`src/rtl/fetch_pc_if.sv`:
```
// Bundle between the fetch PC controller and its hazard/branch/imem neighbours.
// The slave modport is the controller; the master modport is its environment.
interface fetch_pc_if;
  logic        stall;
  logic        redirect_valid;
  logic [31:0] redirect_pc;
  logic [31:0] pc;
  logic        read_en;
  logic        flush;
  logic [31:0] pc_plus4;
  logic [31:0] if_pc;
  logic        if_valid;
  logic        misalign_err;
  logic [15:0] fetch_count;

  modport master (
    output stall, redirect_valid, redirect_pc,
    input  pc, read_en, flush, pc_plus4, if_pc, if_valid, misalign_err, fetch_count
  );

  modport slave (
    input  stall, redirect_valid, redirect_pc,
    output pc, read_en, flush, pc_plus4, if_pc, if_valid, misalign_err, fetch_count
  );
endinterface

```
`src/rtl/fetch_pc_ctrl.sv`:
```
// Program counter and fetch control for a one-cycle-latency instruction memory.
// Tracks the PC belonging to the memory output so IF/ID sees an aligned {if_pc, if_valid}.
module fetch_pc_ctrl #(
  parameter logic [31:0] RESET_PC = 32'h0000_0000
) (
  input  logic        clk,
  input  logic        rst,
  fetch_pc_if.slave   bus
);

  typedef enum logic [1:0] {
    BOOT = 2'd0,
    RUN  = 2'd1,
    HOLD = 2'd2
  } state_t;

  state_t      state_r;
  logic [31:0] pc_r;
  logic [31:0] if_pc_r;
  logic        if_valid_r;
  logic        misalign_err_r;
  logic [15:0] fetch_count_r;
  logic        read_en_s;
  logic        flush_s;

  function automatic logic [31:0] align_word(input logic [31:0] addr);
    return {addr[31:2], 2'b00};
  endfunction

  function automatic logic is_misaligned(input logic [31:0] addr);
    return (addr[1:0] != 2'b00);
  endfunction

  // Memory read/flush strobes: redirect beats stall, nothing is issued in BOOT or under reset.
  always_comb begin
    read_en_s = 1'b0;
    flush_s   = 1'b0;
    if (state_r == BOOT) begin
      read_en_s = 1'b0;
      flush_s   = 1'b0;
    end else if (bus.redirect_valid) begin
      flush_s   = 1'b1;
    end else if (bus.stall) begin
      read_en_s = 1'b0;
    end else begin
      read_en_s = 1'b1;
    end
  end

  // FSM, PC, IF/ID tag, misalign pulse and saturating fetch counter.
  always_ff @(posedge clk or negedge rst) begin
    if (!rst) begin
      state_r        <= BOOT;
      pc_r           <= align_word(RESET_PC);
      if_pc_r        <= 32'h0000_0000;
      if_valid_r     <= 1'b0;
      misalign_err_r <= 1'b0;
      fetch_count_r  <= 16'h0000;
    end else begin
      case (state_r)
        BOOT: begin
          state_r <= RUN;
          if (bus.redirect_valid) begin
            pc_r           <= align_word(bus.redirect_pc);
            misalign_err_r <= is_misaligned(bus.redirect_pc);
          end else begin
            misalign_err_r <= 1'b0;
          end
        end
        RUN, HOLD: begin
          if (bus.redirect_valid) begin
            state_r        <= RUN;
            pc_r           <= align_word(bus.redirect_pc);
            if_valid_r     <= 1'b0;
            misalign_err_r <= is_misaligned(bus.redirect_pc);
          end else if (bus.stall) begin
            state_r        <= HOLD;
            misalign_err_r <= 1'b0;
          end else begin
            state_r        <= RUN;
            pc_r           <= pc_r + 32'd4;
            if_pc_r        <= pc_r;
            if_valid_r     <= 1'b1;
            misalign_err_r <= 1'b0;
            if (fetch_count_r != 16'hFFFF) begin
              fetch_count_r <= fetch_count_r + 16'd1;
            end else begin
              fetch_count_r <= fetch_count_r;
            end
          end
        end
        default: begin
          state_r        <= BOOT;
          misalign_err_r <= 1'b0;
        end
      endcase
    end
  end

  assign bus.pc           = pc_r;
  assign bus.pc_plus4     = pc_r + 32'd4;
  assign bus.read_en      = read_en_s;
  assign bus.flush        = flush_s;
  assign bus.if_pc        = if_pc_r;
  assign bus.if_valid     = if_valid_r;
  assign bus.misalign_err = misalign_err_r;
  assign bus.fetch_count  = fetch_count_r;

endmodule
```
`src/flat_wrapper.sv`:
```
// flat-port wrapper written by rule: the top's interface ports become plain ports
module fetch_pc_ctrl_flat 
#(
  parameter logic [31:0] RESET_PC = 32'h0000_0000
)
  (clk, rst, bus_stall, bus_redirect_valid, bus_redirect_pc, bus_pc, bus_read_en, bus_flush, bus_pc_plus4, bus_if_pc, bus_if_valid, bus_misalign_err, bus_fetch_count);
  fetch_pc_if bus_i ();
  input  logic clk;
  input  logic rst;
  input wire logic [$bits(bus_i.stall)-1:0] bus_stall;
  input wire logic [$bits(bus_i.redirect_valid)-1:0] bus_redirect_valid;
  input wire logic [$bits(bus_i.redirect_pc)-1:0] bus_redirect_pc;
  output wire logic [$bits(bus_i.pc)-1:0] bus_pc;
  output wire logic [$bits(bus_i.read_en)-1:0] bus_read_en;
  output wire logic [$bits(bus_i.flush)-1:0] bus_flush;
  output wire logic [$bits(bus_i.pc_plus4)-1:0] bus_pc_plus4;
  output wire logic [$bits(bus_i.if_pc)-1:0] bus_if_pc;
  output wire logic [$bits(bus_i.if_valid)-1:0] bus_if_valid;
  output wire logic [$bits(bus_i.misalign_err)-1:0] bus_misalign_err;
  output wire logic [$bits(bus_i.fetch_count)-1:0] bus_fetch_count;
  assign bus_i.stall = bus_stall;
  assign bus_i.redirect_valid = bus_redirect_valid;
  assign bus_i.redirect_pc = bus_redirect_pc;
  assign bus_pc = bus_i.pc;
  assign bus_read_en = bus_i.read_en;
  assign bus_flush = bus_i.flush;
  assign bus_pc_plus4 = bus_i.pc_plus4;
  assign bus_if_pc = bus_i.if_pc;
  assign bus_if_valid = bus_i.if_valid;
  assign bus_misalign_err = bus_i.misalign_err;
  assign bus_fetch_count = bus_i.fetch_count;
  fetch_pc_ctrl #(.RESET_PC(RESET_PC)) u_core (.clk(clk), .rst(rst), .bus(bus_i));
endmodule
```
`config.mk`:
```
export PLATFORM = ihp-sg13g2
export DESIGN_NAME = fetch_pc_ctrl_flat
export DESIGN_NICKNAME = d
export VERILOG_FILES = /design/src/rtl/fetch_pc_if.sv /design/src/rtl/fetch_pc_ctrl.sv /design/src/flat_wrapper.sv
export SDC_FILE = /design/constraint.sdc
export NUM_CORES = 1
export LEC_CHECK = 0
export ABC_AREA = 1
export ABC_CLOCK_PERIOD_IN_PS = 2500
export BUFFER_PORTS_ARGS = -buffer_cell sg13g2_buf_2
export CAP_MARGIN = 10
export CELL_PAD_IN_SITES_DETAIL_PLACEMENT = 0
export CELL_PAD_IN_SITES_GLOBAL_PLACEMENT = 2
export CORE_MARGIN = 17
export CORE_UTILIZATION = 31
export CTS_CLUSTER_SIZE = 8
export DETAILED_ROUTE_END_ITERATION = 12
export HOLD_SLACK_MARGIN = 0.02
export PLACE_DENSITY_LB_ADDON = 0.1
export RECOVER_POWER = 100
export SKIP_CTS_REPAIR_TIMING = 1
export SYNTH_ARGS = -nofsm -noshare
export SYNTH_HDL_FRONTEND = slang
export SYNTH_SLANG_ARGS = --single-unit
```
`constraint.sdc`:
```
create_clock -name clk -period 2.5 [get_ports clk]
set_clock_uncertainty 0.15 [all_clocks]
set_input_delay 0.375 -clock clk [delete_from_list [all_inputs] [get_ports clk]]
set_output_delay 0.375 -clock clk [all_outputs]
set_load 0.01 [all_outputs]
```
# Yosys cells after proc, flatten, opt, wreduce, memory -nomap -nowiden
# Cells that the tools add are included.
# totals
reg_bits	84
input_bits	36
output_inout_bits	116
wordCells	41
# op_classes
add_sub_neg	2
eq_ne	6
muxes	16
bitwise_logic	2
reduce_logical	9
# op_table
operator	n
32-bit two-way mux	3
32-bit case mux with 2 select lines	1
32-bit by 3-bit adder with 32-bit output (second input constant)	1
16-bit by 1-bit adder with 16-bit output (second input constant)	1
16-bit != test (second input constant)	1
1-bit two-way mux	9
3-bit AND reduction	2
2-bit two-way mux	2
2-bit case mux with 2 select lines	1
4-bit AND reduction	1
2-bit nonzero test	2
3-bit != test (second input constant)	1
3-bit OR reduction	1
2-bit by 1-bit equality test with 1-bit output (second input constant)	1
2-bit equality test (second input constant)	1
2-bit zero test	1
2-bit by 1-bit != test with 1-bit output (second input constant)	1
2-bit != test (second input constant)	1
1-bit NOT	2
2-bit AND reduction	1
2-bit OR reduction	1

# Depth between registers and ports, before layout
# Gate-level depths: netlist (run 1).
# logic_depth
ltp_word	4
mapped_depth	19
ltp_nobuf	19

# Worst setup path before layout (run 1)
# OpenSTA, ideal clock, no wires.
# synth_timing
kind	reg2out
from	reg u_core.pc_r[2], in the netlist u_core.bus.pc[2]
to	out bus_pc_plus4[31]
arrival_ns	1.827
t_required_ns	1.975
setup_slack_ns	0.148
path_stages_with_launch	12
n_path_buf	0
cell_sequence	dfrbpq_1 -> nand3_1 -> nor3_2 -> nand4_1 -> nor3_2 -> nand4_1 -> nor3_2 -> nand4_1 -> nor3_2 -> nand3_1 -> nand2_1 -> nand2_1
# synth_between
elab_chain_cells	1
# synth_rtl
item	line_no	rtl
from (decl)	fetch_pc_ctrl.sv:18	logic [31:0] pc_r;
from (signal assigned)	fetch_pc_ctrl.sv:54	pc_r <= align_word(RESET_PC);
from (signal assigned)	fetch_pc_ctrl.sv:64	pc_r <= align_word(bus.redirect_pc);
from (signal assigned)	fetch_pc_ctrl.sv:73	pc_r <= align_word(bus.redirect_pc);
32-bit by 3-bit adder with 32-bit output	fetch_pc_ctrl.sv:101	assign bus.pc_plus4 = pc_r + 32'd4;
to (decl)	flat_wrapper.sv:16	output wire logic [$bits(bus_i.pc_plus4)-1:0] bus_pc_plus4;
# Every way passes these cells.

# Final worst setup path (run 1)
# layout_timing
from	reg u_core.pc_r[2], in the netlist u_core.bus.pc[2]
to	out bus_pc_plus4[29]
# The elaborated chain is that of the path after synthesis.

==> impl_metrics.env, run 1 <==
export IMPL_p_leak_nw=839.4
export IMPL_vias_per_cell=5.462
export IMPL_dieArea_sq_um=34650
export IMPL_cts_htree_levels=4
export IMPL_final_area_sq_um=9624
export IMPL_end_kind="output port"
export IMPL_yosys_top_cells_count="nand2_1, dfrbpq_1, inv_1"
export IMPL_setup_viol=9
export IMPL_synth_main_ff_cell="dfrbpq_1"
export IMPL_portBuffers=145
export IMPL_drc=0
export IMPL_place_congestion=0.5292
export IMPL_syn2layout_area_growth_pct=34.11
export IMPL_clk_pin_slew_ns=0.03
export IMPL_rows=39
export IMPL_wire_per_inst_um=27.29
export IMPL_num_antenna_cells=0
export IMPL_nWellTaps=0
export IMPL_grt_overflow=0
export IMPL_postPlaceCellArea_sq_um=8742
export IMPL_max_cap_violations=0
export IMPL_synth_cells=470
export IMPL_drv_fanout=1
export IMPL_start_util_pct=32.09
export IMPL_timing_hold_ws_ns=0.1065
export IMPL_core_sq_um=22360
export IMPL_synth_top_cell_area_share_pct=54.62
export IMPL_synth_cell_type_count=23
export IMPL_placed_cells=649
export IMPL_final_max_slew_viol_count=0
export IMPL_critPathMaxFanout=4
export IMPL_power_density_nw_per_um2=497.9
export IMPL_gr_usage_all_layers_pct=7.187
export IMPL_drt_antenna_violating_nets=0
export IMPL_cp_startpoint="u_core.bus.pc[2]$_DFFE_PN0P_"
export IMPL_violations="fanout limit, setup timing"
export IMPL_ios=152
export IMPL_cts_tree="built"
export IMPL_die_w_um=186.1
export IMPL_worstHoldPathType="primary input to register"
export IMPL_rsz0062_at_grt="true"
export IMPL_grt_pass1_wl_mm=27.82
export IMPL_num_vias=3747
export IMPL_cts_buffer_depth=2
export IMPL_fin_tns_setup_ns=-1.399
export IMPL_max_freq_ghz=0.3688
export IMPL_critPathRequiredTime_ns=1.98
export IMPL_r2r_end="u_core.bus.pc[27]$_DFFE_PN0P_"
export IMPL_die_y_um=186.1
export IMPL_path_class="register to output port"
export IMPL_drt_wl_total_mm=18.72
export IMPL_relSlewSlack_pct=89.81
export IMPL_synth_seq_cells=80
export IMPL_synth_top_cell_by_area="dfrbpq_1"
export IMPL_clock_root_buffer="buf_8"
export IMPL_period_needed_ns=2.712
export IMPL_clock_sinks=80
export IMPL_drt_first_pass_iters=4
export IMPL_netlist_area_sq_um=7176
export IMPL_fin_nets=724
export IMPL_dp_hpwl_mm=15.17
export IMPL_synth_warnings=1
export IMPL_cp_arrival_ns=2.19
export IMPL_hold_viol=0
export IMPL_synth_area_leaders="dfrbpq_1, nand2_1, o21ai_1, inv_1, a21oi_1"
export IMPL_grt_max_degree=17
export IMPL_r2r_cells=15
export IMPL_synth_most_common_cell="nand2_1"
export IMPL_synth_avg_cell_area_sq_um=15.27
export IMPL_worstMarginPinSlew_ns=0.2554
export IMPL_rr_startpoint="u_core.bus.pc[2]$_DFFE_PN0P_"
export IMPL_vdd_drop_max_mv=4.805
export IMPL_grt_pass1_vias=3968
export IMPL_reg2reg_slack_ns=0.23
export IMPL_crit_path_end="bus_pc_plus4[29]"
export IMPL_drive_gt1_share_pct=18.37
export IMPL_drt_iter0_drc=168
export IMPL_numCtsBuffers=17
export IMPL_min_period_over_period_pct=108.5
export IMPL_startpoint_type="register"
export IMPL_antenna_found_initial=0
export IMPL_yosysSeqAreaShare_pct=54.62
export IMPL_clk_latency_ns=0.29
export IMPL_stdcell_count=686
export IMPL_outcome="finished, violations left"
export IMPL_fin_ws_ns=-0.2118
power breakdown:
group / total (mW) / switching (mW) / internal, mW
Sequential: 2.38 / 0.184 / 2.19
Combinational: 1.05 / 0.633 / 0.419
Clock: 1.36 / 0.407 / 0.956
how the worst min path moves through the flow:
| stage | from | to | slack [ns] | cells past startpoint |
|---|---|---|---|---|
| detailed placement | u_core.bus.fetch_count[13]$_DFFE_PN0P_ | u_core.bus.fetch_count[13]$_DFFE_PN0P_ | 0.13 | 1 |
| CTS | bus_redirect_pc[4] | u_core.bus.pc[4]$_DFFE_PN0P_ | 0.1 | 3 |
| finish | bus_stall | u_core.state_r[1]$_DFF_PN0_ | 0.11 | 3 |
| global route | bus_redirect_pc[4] | u_core.bus.pc[4]$_DFFE_PN0P_ | 0.09 | 3 |
| floorplan | u_core.bus.fetch_count[13]$_DFFE_PN0P_ | u_core.bus.fetch_count[13]$_DFFE_PN0P_ | 0.14 | 1 |
| global placement | u_core.bus.fetch_count[13]$_DFFE_PN0P_ | u_core.bus.fetch_count[13]$_DFFE_PN0P_ | 0.13 | 1 |
placed cells by master (no fill, tap or decap), drive strengths merged, types with 3 or more instances in the layout:
cell    instances
nor3           11
a22oi          10
nand3           7
and2            3
xor2            4
buf           234
tielo           6
nand2b          5
a21oi          36
xnor2          22
nor2           24
nand2          94
nand4          10
nor2b           5
inv            69
dfrbpq         80
o21ai          63
final cells by class:
| cell class | count | area [sq um] |
|---|---|---|
| Multi-Input combinational cell | 297 | 2767 |
| Timing Repair Buffer | 217 | 1751 |
| Fill cell | 1469 | 12740 |
| Clock buffer | 17 | 749.3 |
| Tie cell | 6 | 43.55 |
| Inverter | 69 | 386.5 |
| Sequential cell | 80 | 3926 |
logic make-up (layout without fill, tap and decap cells):
group	after synthesis	in the layout	synth area share [%]
AO/OA/AOI/OAI	109	109	14.03
XOR/XNOR	26	26	5.259
buffers and inverters	92	303	7.586
flip-flops	80	80	54.62
multiplexers	1	1	0.2529
other	1	6	0.1011
AND/OR/NAND/NOR	161	161	18.16
registers in the layout (all words and copies together) (netlist names):
name	cells
u_core.bus.if_pc	30
u_core.bus.pc	30
u_core.bus.fetch_count	16
u_core.state_r	2
u_core.bus.if_valid	1
u_core.bus.misalign_err	1
through the flow:
step | setup slack [ns] | utilization [%] | total power, mW
2_1_floorplan | 0.1479 | - | 2.855
3_3_place_gp | -0.03355 | 39.09 | 3.479
3_5_place_dp | -0.1476 | 39.09 | 3.481
4_1_cts | -0.4783 | 42.45 | 4.863
5_1_grt | -0.4155 | 43.04 | 5.043
6_report | -0.2118 | 43.04 | 4.792
metal layers:
metal | wire, um | share of wire [%] | GRT usage [%] | up-vias
Metal1 | - | - | - | 2008
Metal2 | 9474 | 51 | 16.41 | 1716
Metal3 | 9112 | 49 | 12.69 | 23
Metal4 | 131 | 0.70 | 0 | 0
Metal5 | 0 | 0 | 0 | -
worst max-delay path, stage by stage, from the launching register on:
cell and delay (ns):
dfrbpq_2 0.20, nand2_2 0.06, nor3_2 0.12, nand4_1 0.17
nor3_2 0.16, nand4_1 0.19, nor3_2 0.17, nand4_1 0.21
nor3_2 0.12, buf_2 0.11, nand4_1 0.14, nand2_1 0.08
nand2_2 0.07, inv_2 0.04, buf_8 0.07
(Power assumes the default switching activity.)
==> run 2: changes to the inputs <==
SETUP_SLACK_MARGIN = 0.05   (was default)
==> impl_metrics.env, run 2 (synthesis gave the netlist of run 1 again) <==
export IMPL_worstHoldStart="bus_stall"
export IMPL_die_w_um=186.1
export IMPL_start_util_pct=32.09
export IMPL_reg2reg_slack_ns=0.23
export IMPL_startpoint_type="register"
export IMPL_outcome="finished, violations left"
export IMPL_cts_htree_levels=4
export IMPL_clkPwrFrac_pct=28.5
export IMPL_vdd_drop_max_mv=6.165
export IMPL_drt_iter0_drc=166
export IMPL_drc=0
export IMPL_p_leak_nw=837.8
export IMPL_cp_startpoint="u_core.bus.pc[2]$_DFFE_PN0P_"
export IMPL_wire_per_inst_um=27.25
export IMPL_portBuffers=145
export IMPL_core_sq_um=22360
export IMPL_wl_metal2_mm=9.570
export IMPL_drv_fanout=1
export IMPL_cts_buffer_depth=2
export IMPL_path_cells="nand2_2, nor3_2, nand4_1, nor3_2, nand4_1, nor3_2, nand4_1, nor3_2, buf_2, nand4_1, nand2_1, nand2_2, inv_2, buf_8"
export IMPL_grt_pass1_wl_mm=27.82
export IMPL_final_cell_mix="buf_1, nand2_1, buf_2, dfrbpq_1"
export IMPL_min_period_over_period_pct=108.4
export IMPL_p_switching_mw=1.223
export IMPL_clk_pin_slew_ns=0.03
export IMPL_cp_arrival_ns=2.18
export IMPL_setup_viol=9
export IMPL_end_kind="output port"
export IMPL_drive_gt1_share_pct=18.60
export IMPL_ios=152
export IMPL_pwr_share_seq_pct=49.6
export IMPL_drt_first_pass_iters=5
export IMPL_power_mw=4.792
export IMPL_num_antenna_cells=0
export IMPL_violations="fanout limit, setup timing"
export IMPL_gr_usage_all_layers_pct=7.187
export IMPL_period_needed_ns=2.709
export IMPL_hold_viol=0
export IMPL_nWellTaps=0
export IMPL_swShare_pct=25.53
export IMPL_clock_root_buffer="buf_8"
export IMPL_cts_tree="built"
export IMPL_syn2layout_area_growth_pct=34.39
export IMPL_path_class="register to output port"
export IMPL_internal_power_mw=3.568
export IMPL_stdcell_count=688
export IMPL_fin_ws_ns=-0.2092
export IMPL_final_common_cell="buf_1"
export IMPL_crit_family="simple AND/OR/NAND/NOR gates"
export IMPL_relSlewSlack_pct=89.77
export IMPL_dp_hpwl_mm=15.17
export IMPL_dr_wl_metal3_mm=9.105
export IMPL_max_freq_ghz=0.3691
export IMPL_num_vias=3762
export IMPL_drt_wl_total_mm=18.75
export IMPL_max_stage_delay_ns=0.21
export IMPL_grt_overflow=0
export IMPL_worstMarginPinSlew_ns=0.2564
export IMPL_critPathRequiredTime_ns=1.98
export IMPL_vias_per_cell=5.468
export IMPL_dieArea_sq_um=34650
export IMPL_critPathBufInv=3
export IMPL_pre_cts_ws_ns=-0.1476
export IMPL_final_max_slew_viol_count=0
export IMPL_fin_nets=726
export IMPL_fin_tns_setup_ns=-1.367
export IMPL_slowest_stage="nand4_1"
export IMPL_place_congestion=0.5292
export IMPL_rsz0062_at_grt="true"
export IMPL_grt_pass1_vias=3968
export IMPL_pwr_share_comb_pct=22.0
export IMPL_clk_latency_ns=0.29
export IMPL_wl_metal4_um=75
export IMPL_placed_cells=649
export IMPL_numCtsBuffers=17
export IMPL_max_cap_violations=0
export IMPL_grt_max_degree=17
export IMPL_worstHoldPathType="primary input to register"
export IMPL_antenna_found_initial=0
export IMPL_die_y_um=186.1
export IMPL_power_density_nw_per_um2=496.9
export IMPL_rr_startpoint="u_core.bus.pc[2]$_DFFE_PN0P_"
export IMPL_clock_sinks=80
export IMPL_drt_antenna_violating_nets=0
export IMPL_rows=39
export IMPL_critPathMaxFanout=4
-- run 2: worst paths after layout --
kind                       cells past startpoint                                      to
max                                           14                        bus_pc_plus4[29]
max reg2reg                                   15           u_core.bus.pc[27]$_DFFE_PN0P_
min reg2reg                                    1  u_core.bus.fetch_count[13]$_DFFE_PN0P_
min in group asynchronous                      1           u_core.bus.pc[30]$_DFFE_PN0P_
min                                            3             u_core.state_r[1]$_DFF_PN0_
max in group asynchronous                      4         u_core.bus.if_pc[3]$_DFFE_PN0P_
-- run 2: metrics by stage --
stage               cell area (sq um)  utilization [%]  hold WS (ns)
finish                           9644            43.13        0.1062
global route                     9644            43.13       0.09077
CTS                              9491            42.45       0.09811
detailed placement               8742            39.09        0.1302
global placement                 8742            39.09        0.1257
floorplan                        7212                -        0.1390
-- run 2: area by class of cell --
class	instances	area (sq um)
Sequential cell	80	3926
Multi-Input combinational cell	297	2771
Tie cell	6	43.55
Clock buffer	17	749.3
Fill cell	1471	12720
Inverter	69	386.5
Timing Repair Buffer	219	1767
-- run 2: power groups by stage --
stage / clock (mW) / combinational, mW / sequential, mW
3_5_place_dp: 0 / 1.08 / 2.40
4_1_cts: 1.39 / 1.09 / 2.39
5_1_grt: 1.44 / 1.19 / 2.42
2_1_floorplan: 0 / 0.444 / 2.41
3_3_place_gp: 0 / 1.08 / 2.39
6_report: 1.36 / 1.05 / 2.38
-- run 2: routing by layer --
metal | GRT usage, % | vias to the layer above | share of wire [%]
Metal1 | - | 2010 | -
Metal2 | 16.41 | 1729 | 51
Metal3 | 12.69 | 23 | 49
Metal4 | 0 | 0 | 0.40
Metal5 | 0 | - | 0
-- run 2: worst reg2reg max path: stages (launching register included) --
cell	delay (ns)
dfrbpq_2	0.20
nand3_1	0.13
nor3_2	0.10
nand4_1	0.17
nor3_2	0.14
nand4_1	0.13
buf_2	0.11
nor3_2	0.08
nand4_1	0.21
nor3_2	0.21
buf_2	0.14
nand3_1	0.09
nand2_2	0.06
buf_1	0.07
nor2_1	0.03
o21ai_1	0.11
==> run 3: changes to the inputs <==
ABC_CLOCK_PERIOD_IN_PS = 3460   (was 2500)
CORE_UTILIZATION = 34   (was 31)
clock period = 3.46 ns   (was 2.5 ns; I/O delays follow)
==> impl_metrics.env, run 3 (synthesis gave the netlist of run 1 again) <==
export IMPL_regArea_sq_um=3919
export IMPL_fin_tns_setup_ns=0
export IMPL_max_cap_violations=0
export IMPL_ios=152
export IMPL_antenna_found_initial=0
export IMPL_final_common_cell="buf_1"
export IMPL_p_leak_nw=722.8
export IMPL_final_area_sq_um=9273
export IMPL_drt_wl_total_mm=17.76
export IMPL_final_max_slew_viol_count=0
export IMPL_portBuffers=145
export IMPL_dieArea_sq_um=32140
export IMPL_wl_metal4_um=76
export IMPL_critPathMaxFanout=6
export IMPL_syn2layout_area_growth_pct=29.23
export IMPL_path_class="register to output port"
export IMPL_grt_pass1_vias=3891
export IMPL_multiInputGateArea_sq_um=2716
export IMPL_vdd_drop_max_mv=3.943
export IMPL_gr_usage_all_layers_pct=7.485
export IMPL_setup_viol=0
export IMPL_postPlaceCellArea_sq_um=8649
export IMPL_drv_fanout=1
export IMPL_period_needed_ns=3.142
export IMPL_clk_latency_ns=0.29
export IMPL_end_kind="output port"
export IMPL_grt_pass1_wl_mm=26.87
export IMPL_die_y_um=179.3
export IMPL_cts_htree_levels=4
export IMPL_vias_per_cell=5.470
export IMPL_relSlewSlack_pct=87.95
export IMPL_fin_nets=700
export IMPL_final_cell_mix="buf_1, nand2_1, dfrbpq_1, inv_1, o21ai_1"
export IMPL_core_sq_um=20270
export IMPL_grt_overflow=0
export IMPL_numCtsBuffers=17
export IMPL_grt_max_degree=17
export IMPL_n_fill_cell=1312
export IMPL_dr_wl_metal3_mm=8.513
export IMPL_rsz0062_at_grt="false"
export IMPL_cts_buffer_depth=2
export IMPL_die_w_um=179.3
export IMPL_startpoint_type="register"
export IMPL_cts_tree="built"
export IMPL_wire_per_inst_um=26.83
export IMPL_num_antenna_cells=0
export IMPL_outcome="finished, violations left"
export IMPL_num_vias=3621
export IMPL_wl_metal2_mm=9.173
export IMPL_dp_hpwl_mm=14.55
export IMPL_clock_sinks=80
export IMPL_nWellTaps=0
export IMPL_min_period_over_period_pct=90.80
export IMPL_rows=37
export IMPL_worstMarginPinSlew_ns=0.3022
export IMPL_hold_viol=0
export IMPL_drt_antenna_violating_nets=0
export IMPL_critPathRequiredTime_ns=2.79
export IMPL_clock_root_buffer="buf_8"
export IMPL_worstHoldPathType="register to register"
export IMPL_start_util_pct=35.39
export IMPL_drt_iter0_drc=166
export IMPL_max_freq_ghz=0.3183
export IMPL_cp_arrival_ns=2.47
export IMPL_drc=0
export IMPL_place_congestion=0.5385
export IMPL_topRoutingLayerUsed="Metal4"
export IMPL_clk_pin_slew_ns=0.03
export IMPL_power_density_nw_per_um2=365.3
export IMPL_drt_first_pass_iters=4
export IMPL_drive_gt1_share_pct=8.761
export IMPL_violations="fanout limit"
run 3: cell count changes in the layout (fill, tap and decap cells not counted), sizes merged:
cell,before,now
buf,236,210
run 3: per-stage QoR:
step                instances  utilization, %  setup slack, ns  hold slack (ns)  power, mW
floorplan                 475               -           0.9639           0.1390      2.063
global placement          637           42.66           0.5270           0.1275      2.508
detailed placement        637           42.66           0.3784           0.1315      2.506
CTS                       654           46.36          0.04265           0.1401      3.507
global route              662           45.74          0.03692           0.1532      3.566
finish                    662           45.74           0.3183           0.1337      3.387
run 3: report_power, final:
part	internal (mW)	total, mW	switching, mW
Combinational	0.251	0.690	0.439
Clock	0.690	0.987	0.296
Sequential	1.58	1.71	0.129
Total	2.52	3.39	0.864
run 3: metal layers:
metal,GRT usage [%],vias to the layer above
Metal4,0,0
Metal1,-,1959
Metal5,0,-
Metal2,17.76,1642
Metal3,12.69,20
run 3: path summary, 6_finish.rpt:
path                            cells after the start  slack, ns                                    end                              from
min in group asynchronous                           1       0.38            u_core.state_r[1]$_DFF_PN0_                               rst
max in group asynchronous                           4       2.06  u_core.bus.fetch_count[3]$_DFFE_PN0P_                               rst
worst min-delay path                                2       0.13       u_core.bus.if_pc[22]$_DFFE_PN0P_  u_core.bus.if_pc[22]$_DFFE_PN0P_
worst min register to register                      2       0.13       u_core.bus.if_pc[22]$_DFFE_PN0P_  u_core.bus.if_pc[22]$_DFFE_PN0P_
worst max register to register                     15       0.99          u_core.bus.pc[27]$_DFFE_PN0P_      u_core.bus.pc[2]$_DFFE_PN0P_
worst max-delay path                               14       0.32                       bus_pc_plus4[30]      u_core.bus.pc[2]$_DFFE_PN0P_
run 3: cell type report:
| class | count | area share [%] |
|---|---|---|
| Timing Repair Buffer | 193 | 15.85 |
| Tie cell | 6 | 0.4696 |
| Sequential cell | 80 | 42.26 |
| Clock buffer | 17 | 8.081 |
| Inverter | 69 | 4.050 |
| Multi-Input combinational cell | 297 | 29.29 |
run 3: critical path, stage by stage (launching register included):
cell and delay, ns:
dfrbpq_1 0.23, nand3_1 0.16, nor3_2 0.17, nand4_1 0.21
nor3_2 0.20, nand4_1 0.14, buf_1 0.11, nor3_2 0.14
nand4_1 0.16, buf_4 0.12, nor3_2 0.17, nand3_1 0.15
nand2_1 0.10, inv_1 0.04, buf_1 0.08
